<file path="config.mk">
export PLATFORM = ihp-sg13g2
export DESIGN_NAME = eth_tx_arb
export DESIGN_NICKNAME = d
export VERILOG_FILES = /design/src/rtl/eth_pkg.sv /design/src/rtl/calc_crc32.sv /design/src/rtl/eth_tx_arb.sv
export SDC_FILE = /design/constraint.sdc
export NUM_CORES = 1
export LEC_CHECK = 0
export ABC_AREA = 1
export BUFFER_PORTS_ARGS = -buffer_cell sg13g2_buf_2
export CELL_PAD_IN_SITES_DETAIL_PLACEMENT = 1
export CELL_PAD_IN_SITES_GLOBAL_PLACEMENT = 1
export CORE_MARGIN = 20
export CORE_UTILIZATION = 43
export DETAILED_ROUTE_END_ITERATION = 12
export PLACE_DENSITY = 0.9
export SYNTH_ARGS = -nofsm -noshare
export SYNTH_HDL_FRONTEND = slang
export SYNTH_SLANG_ARGS = --single-unit
</file>
<file path="constraint.sdc">
create_clock -name clk -period 1.85 [get_ports clk]
set_input_delay 0.37 -clock clk [delete_from_list [all_inputs] [get_ports clk]]
set_output_delay 0.37 -clock clk [all_outputs]
set_load 0.03 [all_outputs]
</file>
<file path="src/rtl/eth_pkg.sv">
// Shared definitions for the Ethernet transmit path: FSM encoding,
// framing byte values and frame-size limits.
package eth_pkg;

   typedef enum logic [2:0] {
      IDLE     = 3'd0,
      PREAMBLE = 3'd1,
      SFD      = 3'd2,
      PAYLOAD  = 3'd3,
      PAD      = 3'd4,
      FCS      = 3'd5,
      IFG      = 3'd6
   } eth_state_t;

   localparam logic [7:0] ETH_PREAMBLE  = 8'h55;
   localparam logic [7:0] ETH_SFD       = 8'hD5;
   localparam int         ETH_MIN_FRAME = 60;
   localparam int         ETH_MAX_FRAME = 1514;

endpackage

</file>
<file path="src/rtl/calc_crc32.sv">
// Byte-serial Ethernet CRC-32 (reflected 0xEDB88320, init all-ones).
// o_crc32 is the complemented remainder, ready to send LSB byte first.
module calc_crc32 (
   input  logic        clk,
   input  logic        rst_n,
   input  logic        i_calc,
   input  logic        i_vl,
   input  logic [7:0]  i_data,
   output logic [31:0] o_crc32
);

   localparam logic [31:0] POLY = 32'hEDB88320;

   logic [31:0] crc_reg;
   logic [31:0] crc_next;

   always_comb begin : crc_step
      logic [31:0] c;
      c = crc_reg;
      for (int b = 0; b < 8; b++) begin
         c = {1'b0, c[31:1]} ^ ((c[0] ^ i_data[b]) ? POLY : 32'h0);
      end
      crc_next = c;
   end

   always_ff @(posedge clk) begin
      if (!rst_n) begin
         crc_reg <= '1;
      end else if (!i_calc) begin
         crc_reg <= '1;
      end else if (i_vl) begin
         crc_reg <= crc_next;
      end
   end

   assign o_crc32 = ~crc_reg;

endmodule

</file>
<file path="src/rtl/eth_tx_arb.sv">
// Two-source Ethernet TX scheduler: arbitrates between the ARP builder and
// the UDP streamer, then frames the winner with preamble, pad, FCS and IFG.
module eth_tx_arb
   import eth_pkg::*;
#(
   parameter int PREAMBLE_LEN = 7,
   parameter int MIN_FRAME    = ETH_MIN_FRAME,
   parameter int MAX_FRAME    = ETH_MAX_FRAME,
   parameter int IFG_BYTES    = 12,
   parameter bit RR_EN        = 1'b1
) (
   input  logic       clk,
   input  logic       rst,
   input  logic       i_stb,
   input  logic       i_req0,
   input  logic [7:0] i_data0,
   input  logic       i_last0,
   output logic       o_rd0,
   output logic       o_gnt0,
   input  logic       i_req1,
   input  logic [7:0] i_data1,
   input  logic       i_last1,
   output logic       o_rd1,
   output logic       o_gnt1,
   output logic [7:0] o_tx_data,
   output logic       o_tx_en,
   output logic       o_busy,
   output logic       o_frame_done,
   output logic       o_trunc,
   output logic [2:0] o_state
);

   localparam logic [10:0] PRE_LAST = 11'(PREAMBLE_LEN - 1);
   localparam logic [10:0] MIN_CNT  = 11'(MIN_FRAME);
   localparam logic [10:0] MAX_CNT  = 11'(MAX_FRAME);
   localparam logic [10:0] IFG_LAST = 11'(IFG_BYTES - 1);

   eth_state_t  state_reg, state_next;
   logic [10:0] cnt_reg, cnt_next;
   logic        owner_reg, owner_next;
   logic        last_gnt_reg, last_gnt_next;

   logic [7:0]  tx_data_reg;
   logic        tx_en_reg;
   logic        done_reg;
   logic        trunc_reg;
   logic [31:0] fcs_sh_reg;
   logic        fcs_loaded_reg;

   logic [1:0]  req;
   logic [1:0]  gnt;
   logic [1:0]  rd;
   logic [7:0]  sel_data;
   logic        sel_last;
   logic [10:0] cnt_inc;
   logic        pay_end;
   logic        in_frame;
   logic [7:0]  tx_byte;
   logic        tx_en_next;
   logic        crc_calc;
   logic        crc_vl;
   logic [31:0] crc_value;
   logic [31:0] fcs_word;

   assign req      = {i_req1, i_req0};
   assign sel_data = owner_reg ? i_data1 : i_data0;
   assign sel_last = owner_reg ? i_last1 : i_last0;
   assign cnt_inc  = cnt_reg + 11'd1;
   assign pay_end  = sel_last || (cnt_inc == MAX_CNT);
   assign in_frame = (state_reg != IDLE) && (state_reg != IFG);
   // The CRC core clears one cycle into FCS, so the first FCS cycle reads it live.
   assign fcs_word = fcs_loaded_reg ? fcs_sh_reg : crc_value;

   generate
      for (genvar gi = 0; gi < 2; gi++) begin : g_src
         assign gnt[gi] = in_frame && (owner_reg == 1'(gi));
         assign rd[gi]  = (state_reg == PAYLOAD) && i_stb && gnt[gi];
      end
   endgenerate

   assign o_gnt0       = gnt[0];
   assign o_gnt1       = gnt[1];
   assign o_rd0        = rd[0];
   assign o_rd1        = rd[1];
   assign o_tx_data    = tx_data_reg;
   assign o_tx_en      = tx_en_reg;
   assign o_busy       = (state_reg != IDLE);
   assign o_frame_done = done_reg;
   assign o_trunc      = trunc_reg;
   assign o_state      = state_reg;

   always_ff @(posedge clk) begin
      if (rst) begin
         state_reg    <= IDLE;
         cnt_reg      <= '0;
         owner_reg    <= 1'b0;
         last_gnt_reg <= 1'b1;
      end else begin
         state_reg    <= state_next;
         cnt_reg      <= cnt_next;
         owner_reg    <= owner_next;
         last_gnt_reg <= last_gnt_next;
      end
   end

   always_comb begin
      state_next    = state_reg;
      cnt_next      = cnt_reg;
      owner_next    = owner_reg;
      last_gnt_next = last_gnt_reg;
      case (state_reg)
         IDLE: begin
            cnt_next = '0;
            if (|req) begin
               state_next = PREAMBLE;
               if (req == 2'b11) begin
                  owner_next = RR_EN ? ~last_gnt_reg : 1'b0;
               end else begin
                  owner_next = req[1];
               end
               last_gnt_next = owner_next;
            end
         end
         PREAMBLE: if (i_stb) begin
            if (cnt_reg == PRE_LAST) begin
               state_next = SFD;
               cnt_next   = '0;
            end else begin
               cnt_next = cnt_inc;
            end
         end
         SFD: if (i_stb) begin
            state_next = PAYLOAD;
            cnt_next   = '0;
         end
         PAYLOAD: if (i_stb) begin
            cnt_next = cnt_inc;
            if (pay_end) begin
               if (cnt_inc < MIN_CNT) begin
                  state_next = PAD;
               end else begin
                  state_next = FCS;
                  cnt_next   = '0;
               end
            end
         end
         PAD: if (i_stb) begin
            cnt_next = cnt_inc;
            if (cnt_inc == MIN_CNT) begin
               state_next = FCS;
               cnt_next   = '0;
            end
         end
         FCS: if (i_stb) begin
            cnt_next = cnt_inc;
            if (cnt_reg == 11'd3) begin
               state_next = IFG;
               cnt_next   = '0;
            end
         end
         IFG: if (i_stb) begin
            cnt_next = cnt_inc;
            if (cnt_reg == IFG_LAST) begin
               state_next = IDLE;
               cnt_next   = '0;
            end
         end
         default: state_next = IDLE;
      endcase
   end

   always_comb begin
      tx_byte    = 8'h00;
      tx_en_next = 1'b0;
      crc_calc   = 1'b0;
      crc_vl     = 1'b0;
      case (state_reg)
         PREAMBLE: begin
            tx_byte    = ETH_PREAMBLE;
            tx_en_next = 1'b1;
         end
         SFD: begin
            tx_byte    = ETH_SFD;
            tx_en_next = 1'b1;
         end
         PAYLOAD: begin
            tx_byte    = sel_data;
            tx_en_next = 1'b1;
            crc_calc   = 1'b1;
            crc_vl     = i_stb;
         end
         PAD: begin
            tx_en_next = 1'b1;
            crc_calc   = 1'b1;
            crc_vl     = i_stb;
         end
         FCS: begin
            tx_byte    = fcs_word[7:0];
            tx_en_next = 1'b1;
         end
         default: ;
      endcase
   end

   always_ff @(posedge clk) begin
      if (rst) begin
         tx_data_reg    <= '0;
         tx_en_reg      <= 1'b0;
         done_reg       <= 1'b0;
         trunc_reg      <= 1'b0;
         fcs_sh_reg     <= '0;
         fcs_loaded_reg <= 1'b0;
      end else begin
         done_reg  <= 1'b0;
         trunc_reg <= 1'b0;
         if (state_reg == FCS) begin
            fcs_loaded_reg <= 1'b1;
            if (!fcs_loaded_reg) begin
               fcs_sh_reg <= crc_value;
            end
         end else begin
            fcs_loaded_reg <= 1'b0;
         end
         if (i_stb) begin
            tx_data_reg <= tx_byte;
            tx_en_reg   <= tx_en_next;
            if (state_reg == FCS) begin
               fcs_sh_reg <= {8'h00, fcs_word[31:8]};
            end
            done_reg  <= (state_reg == FCS) && (cnt_reg == 11'd3);
            trunc_reg <= (state_reg == PAYLOAD) && !sel_last && (cnt_inc == MAX_CNT);
         end
      end
   end

   calc_crc32 u_crc (
      .clk     (clk),
      .rst_n   (~rst),
      .i_calc  (crc_calc),
      .i_vl    (crc_vl),
      .i_data  (tx_byte),
      .o_crc32 (crc_value)
   );

endmodule

</file>
; ---- After elaboration in Yosys (flattened, before gate mapping)
; Index checks and enable logic that the tools add are counted.
[totals]
wordCells = 128
in_bits = 23
regBits = 92
[op_classes]
reduce_logical = 22
bitwise = 21
muxes = 47
addsub = 1
n_eq_ne = 25
n_lt_le_gt_ge = 1
[op_table]
columns = op, count
row1 = 32-bit 2-to-1 mux, 12
row2 = 31-bit by 32-bit bitwise XOR with 32-bit output, 8
row3 = 11-bit 2-to-1 mux, 12
row4 = 11-bit case mux with 7 select lines, 1
row5 = 3-bit 2-to-1 mux, 12
row6 = 32-bit NOT, 1
row7 = 8-bit case mux with 4 select lines, 1
row8 = 2-bit != test (second input constant), 11
row9 = 3-bit case mux with 7 select lines, 1
row10 = 12-bit AND reduction, 1
row11 = 11-bit by 1-bit adder with 11-bit output (second input constant), 1
row12 = 11-bit == test (second input constant), 1
row13 = 11-bit by 2-bit == test with 1-bit output (second input constant), 1
row14 = 11-bit by 3-bit == test with 1-bit output (second input constant), 1
row15 = 11-bit by 4-bit == test with 1-bit output (second input constant), 1
row16 = 11-bit by 6-bit == test with 1-bit output (second input constant), 1
row17 = 11-bit by 6-bit less-than comparator with 1-bit output (second input constant), 1
row18 = 3-bit == test (second input constant), 3
row19 = 1-bit logical AND, 9
row20 = 8-bit 2-to-1 mux, 1
row21 = 2-bit OR reduction, 4
row22 = 1-bit bitwise XOR, 8
row23 = 1-bit 2-to-1 mux, 7
row24 = 7-bit AND reduction, 1
row25 = 13 further kinds, 17

; ---- Logic depth before layout (Yosys ltp)
[logic_depth]
ltp_word = 27
depth_mapped = 17

; ---- Hierarchy
; Synthesis repeated with hierarchy kept, for this count alone.
[hier_totals]
hier_cells = 741
hier_area_um2 = 10533.8
[modules_own_cells]
columns = mod, seq_area_each_um2, area_each_um2, cells_per_inst, instances
row1 = eth_tx_arb, 2939.3, 6850.5, 489, 1
row2 = calc_crc32, 1567.6, 3683.2, 252, 1

; ---- Least setup slack after synthesis
; No wires, ideal clock.
[synth_path]
kind = register -> register
from = register state_reg[0], in the netlist o_state[0]
to = register u_crc.crc_reg[19]
path_stages_with_launch = 13
setup_slack_ns = -0.093
arrival_time_ns = 1.825
setup_time_ns = 0.118
required_time_ns = 1.732
synth_period_minus_slack_ns = 1.943
cell_sequence = dfrbpq_1 > buf_16 > nand2_2 > o21ai_1 > inv_2 > nand3_1 > xor2_1 > xnor2_1 > xor2_1 > xnor2_1 > nor2_1 > nand2b_2 > nand2_2
[synth_between]
elab_chain_cells = 14
word_cells_on_any_way = 33
cone_classes = eq/ne (5) / mux (10) / bitwise (16) / reduce/logical (2)
[synth_rtl]
columns = element, line_no
row1 = from (decl), eth_tx_arb.sv:38  ; eth_state_t state_reg, state_next;
row2 = from (signal assigned), eth_tx_arb.sv:99  ; state_reg <= state_next;
row3 = 3-bit == test (tied with other cells), eth_tx_arb.sv:177  ; case (state_reg)
row4 = 8-bit case mux with 4 select lines, eth_tx_arb.sv:177
row5 = 1-bit bitwise XOR, calc_crc32.sv:21  ; c = {1'b0, c[31:1]} ^ ((c[0] ^ i_data[b]) ? POLY : 32'h0);
row6 = 32-bit 2-to-1 mux, calc_crc32.sv:21
row7 = 31-bit by 32-bit bitwise XOR with 32-bit output (6 in series), calc_crc32.sv:21
row8 = 1-bit bitwise XOR, calc_crc32.sv:21
row9 = 32-bit 2-to-1 mux, calc_crc32.sv:21
row10 = 31-bit by 32-bit bitwise XOR with 32-bit output (2 in series), calc_crc32.sv:21
row11 = to (signal assigned), calc_crc32.sv:32  ; crc_reg <= crc_next;
row12 = to (decl), calc_crc32.sv:14  ; logic [31:0] crc_reg;
; Parallel ways exist; a longest one is shown, timed or not.
; A chain may end at the register's enable or synchronous reset.

; ---- Final worst setup path
[layout_path]
from = register state_reg[2], in the netlist o_state[2]
to = register u_crc.crc_reg[19]
; Same word-level chain as after synthesis.

==> summary.txt <==
GRT
  – Overflow left after global routing: 0
  – Largest net degree at the start of global routing: 17
  – Gr usage total: 0.0985
  – Global-route wire length before repair: between 40 and 50 mm
  – Number of global-route vias before repair: between 5k and 6k
  – Antenna violations before repair: 0

Clocking
  – CTS hold repair buffers: 0
  – Clock-pin slew on the worst setup and hold paths: 0.03 ns
  – Clk sinks: 92
  – TritonCTS clock tree: built
  – Worst-Skew Late Latency: around 0.31 ns
  – Deepest clock path buffer count: 2
  – Clock root cell: buf_8
  – CTS H-tree depth: 4
  – CTS Buf Count: 17

Floorplan
  – Cell row count: 40
  – Area of the core: 23300 um^2
  – Tapcells: 0
  – Die footprint: 37900 um^2
  – Die height: 195 um
  – Die width: 195 um
  – I/O Pins: 42
  – Initial Utilization: 0.442

Synth
  – Distinct cells, synth: 32
  – Post-synth top area cell: dfrbpq_1
  – Cell Area, Synth: approximately 10000 um^2
  – Ys flop type: dfrbpq_1
  – Warning count from the yosys run: 1
  – Post-synthesis xor/xnor area fraction: 0.0861
  – Simple-gate area share of the yosys netlist: 0.229
  – Syn Area/Cell: between 10 and 15 um^2
  – Synthesis-stage register bit count: 92
  – Yosys top cell area share: 0.438
  – Post-synthesis compound-gate area fraction: 0.169
  – Syn Inst Count: 735
  – Part of the Yosys area used for sequential elements: 0.438
  – Post-synthesis mux area share: 0.00353
  – Area contributors post-synth: dfrbpq_1 (44%), nand2_1 (11%), a21oi_1 (7.8%), xnor2_1 (6.5%), o21ai_1 (6.3%)
  – Largest family of logic cells by synthesized area: simple AND/OR/NAND/NOR gates

Timing
  – Minimum clock period: 2.14 ns
  – Pins over their fanout limit: 1
  – Tcrit/Tclk final: 1.16
  – Sum Neg Setup Slack: -2.99 ns
  – Worst-margin pin slew: 0.290 ns
  – Final setup violation count: 21
  – Fin worst setup slack: -0.289 ns
  – Final hold vios: 0
  – Clock Skew: 0.00793 ns
  – Fmax: 468 MHz
  – Fin. max-slew vios: 0
  – Slew HR: 0.884
  – Unrepaired setup endpoints after global routing: true

Layout
  – Post-layout util: 0.563
  – Area Growth Syn to Fin: 27.4%
  – Ratio of cells with drive above 1 in the final layout: 0.134
  – Design Area, Final: 13100 um^2
  – Commonest cells after routing, fill and taps aside: nand2_1 (150), buf_1 (127), tiehi (92)
  – Nets: 1013
  – Commonest non-fill, non-tap cell in the layout: nand2_1
  – Diodes inserted: 0
  – Fill cells: 1659

Worst hold path
  – Hold Path Class: reg2reg

Critical path
  – Startpoint types: register
  – Worst Path Required: 2.04 ns
  – Arrival time at the worst endpoint: 2.33 ns
  – CP endpoint kind: register
  – Crit Path Max Fanout: 7
  – Setup Crit Path Kind: reg2reg

Route
  – Final ANT Viol Nets: 0
  – Residual DRC: 0
  – Via/cell ratio: approximately 6.5
  – Pre-antenna DRT Iters: 5
  – Vias: 6551
  – Detailed-route wire length: 32.9 mm
  – Initial drt markers: 650
  – Post-DR wirelength/cell: 32.8 um

Placed design
  – DPL Wire Length: 18.8 mm
  – Pre-CTS WS: -0.0451 ns
  – PortBufs: 41
  – GPL Wtd Cong: 0.472
  – Post-DP Area: between 10000 and 15000 um^2

Power
  – Pleak: slightly below 600 nW
  – Switching Share: 0.350
  – P per Cell Area: 657 nW/um^2
  – Total chip power: 8.61 mW
  – P_int: 5.60 mW
  – Net switching power: 3.01 mW
  – Sequential cell fraction of total power: 0.343
  – Peak supply drop: between 0.01 and 0.015 V
  – Gate power share: 0.414
  – Clock power frac: 0.243

Status
  – Failing checks: fanout limit, setup timing
  – Status: complete, but fails checks

Job
  – Max-cap violations: 0
critical path: stages, from the launching register on:
cell      delay (ns)
dfrbpq_2        0.23
inv_4           0.06
nand3_1         0.13
o21ai_1         0.09
buf_2           0.15
inv_2           0.04
nand3_1         0.07
xor2_1          0.21
xnor2_1         0.26
xor2_1          0.23
buf_2           0.13
xnor2_1         0.17
a21oi_1         0.14
nand2b_2        0.05
nand2_2         0.04
stage by stage:
stage,hold slack [ns],cells
final,0.308,1003
after global routing,0.305,1003
after CTS,0.269,957
after detailed placement,0.300,913
after global placement,0.294,913
after floorplan,0.283,826
kinds of logic (layout without fill, tap and decap cells):
logic type,Yosys count,count (layout)
buffers and inverters,101,278
xor gates and xnor gates,61,61
and+or+nand+nor,293,293
muxes,2,2
AOI/OAI and AO/OA,185,185
other,1,92
DFF,92,92
layer usage:
metal / track usage / wire (um)
Metal2: 0.279 / 18300
Metal3: 0.128 / 11100
Metal4: 0.00488 / 3540
Metal5: 0 / 15
cell usage after synthesis (all sizes together) (2+ instances only):
cell type and instances:
o21ai 71, xnor2 46, inv 57, nand2b 22, a22oi 21, a221oi 4, nand4 8, nor4 6
dfrbpq 92, and2 5, a21oi 88, mux2 2, nor2 35, nor3 10, nand3 32, nand2 163
nor2b 11, buf 44, xor2 15
area by class of cell:
| cell class | instances | area, um^2 | share of cell area |
|---|---|---|---|
| tie cells | 92 | 668 | 0.0509 |
| clock inverters | 4 | 21.8 | 0.00166 |
| clock buffers | 28 | 829 | 0.0633 |
| multi-input cells | 541 | 5120 | 0.391 |
| inverters | 57 | 339 | 0.0259 |
| flip-flops and latches | 92 | 4520 | 0.345 |
| repair buffers | 189 | 1610 | 0.123 |
timing repair:
action                     4_1_cts  5_1_grt
pin swaps                        6       39
setup endpoints to repair       15       39
resized for setup                7       42
gates cloned                     0        0
setup buffers                   12       49
power groups by stage:
stage               clock (mW)  combinational (mW)  sequential [mW]
floorplan                    0                1.86             2.95
global placement             0                2.50             2.95
detailed placement           0                2.56             2.96
CTS                       2.06                2.85             2.94
global route              2.18                3.79             2.96
finish                    2.09                3.56             2.95
path summary, 6_finish.rpt:
check / start / to / slack (ns) / cells after the start
setup / recovery: o_state[2] / u_crc.crc_reg[19] / -0.29 / 14
hold / removal: fcs_sh_reg[26] / fcs_sh_reg[26] / 0.31 / 2
setup reg to reg: o_state[2] / u_crc.crc_reg[19] / -0.29 / 14
hold reg to reg: fcs_sh_reg[26] / fcs_sh_reg[26] / 0.31 / 2
Power figures use the tool's default switching activity.
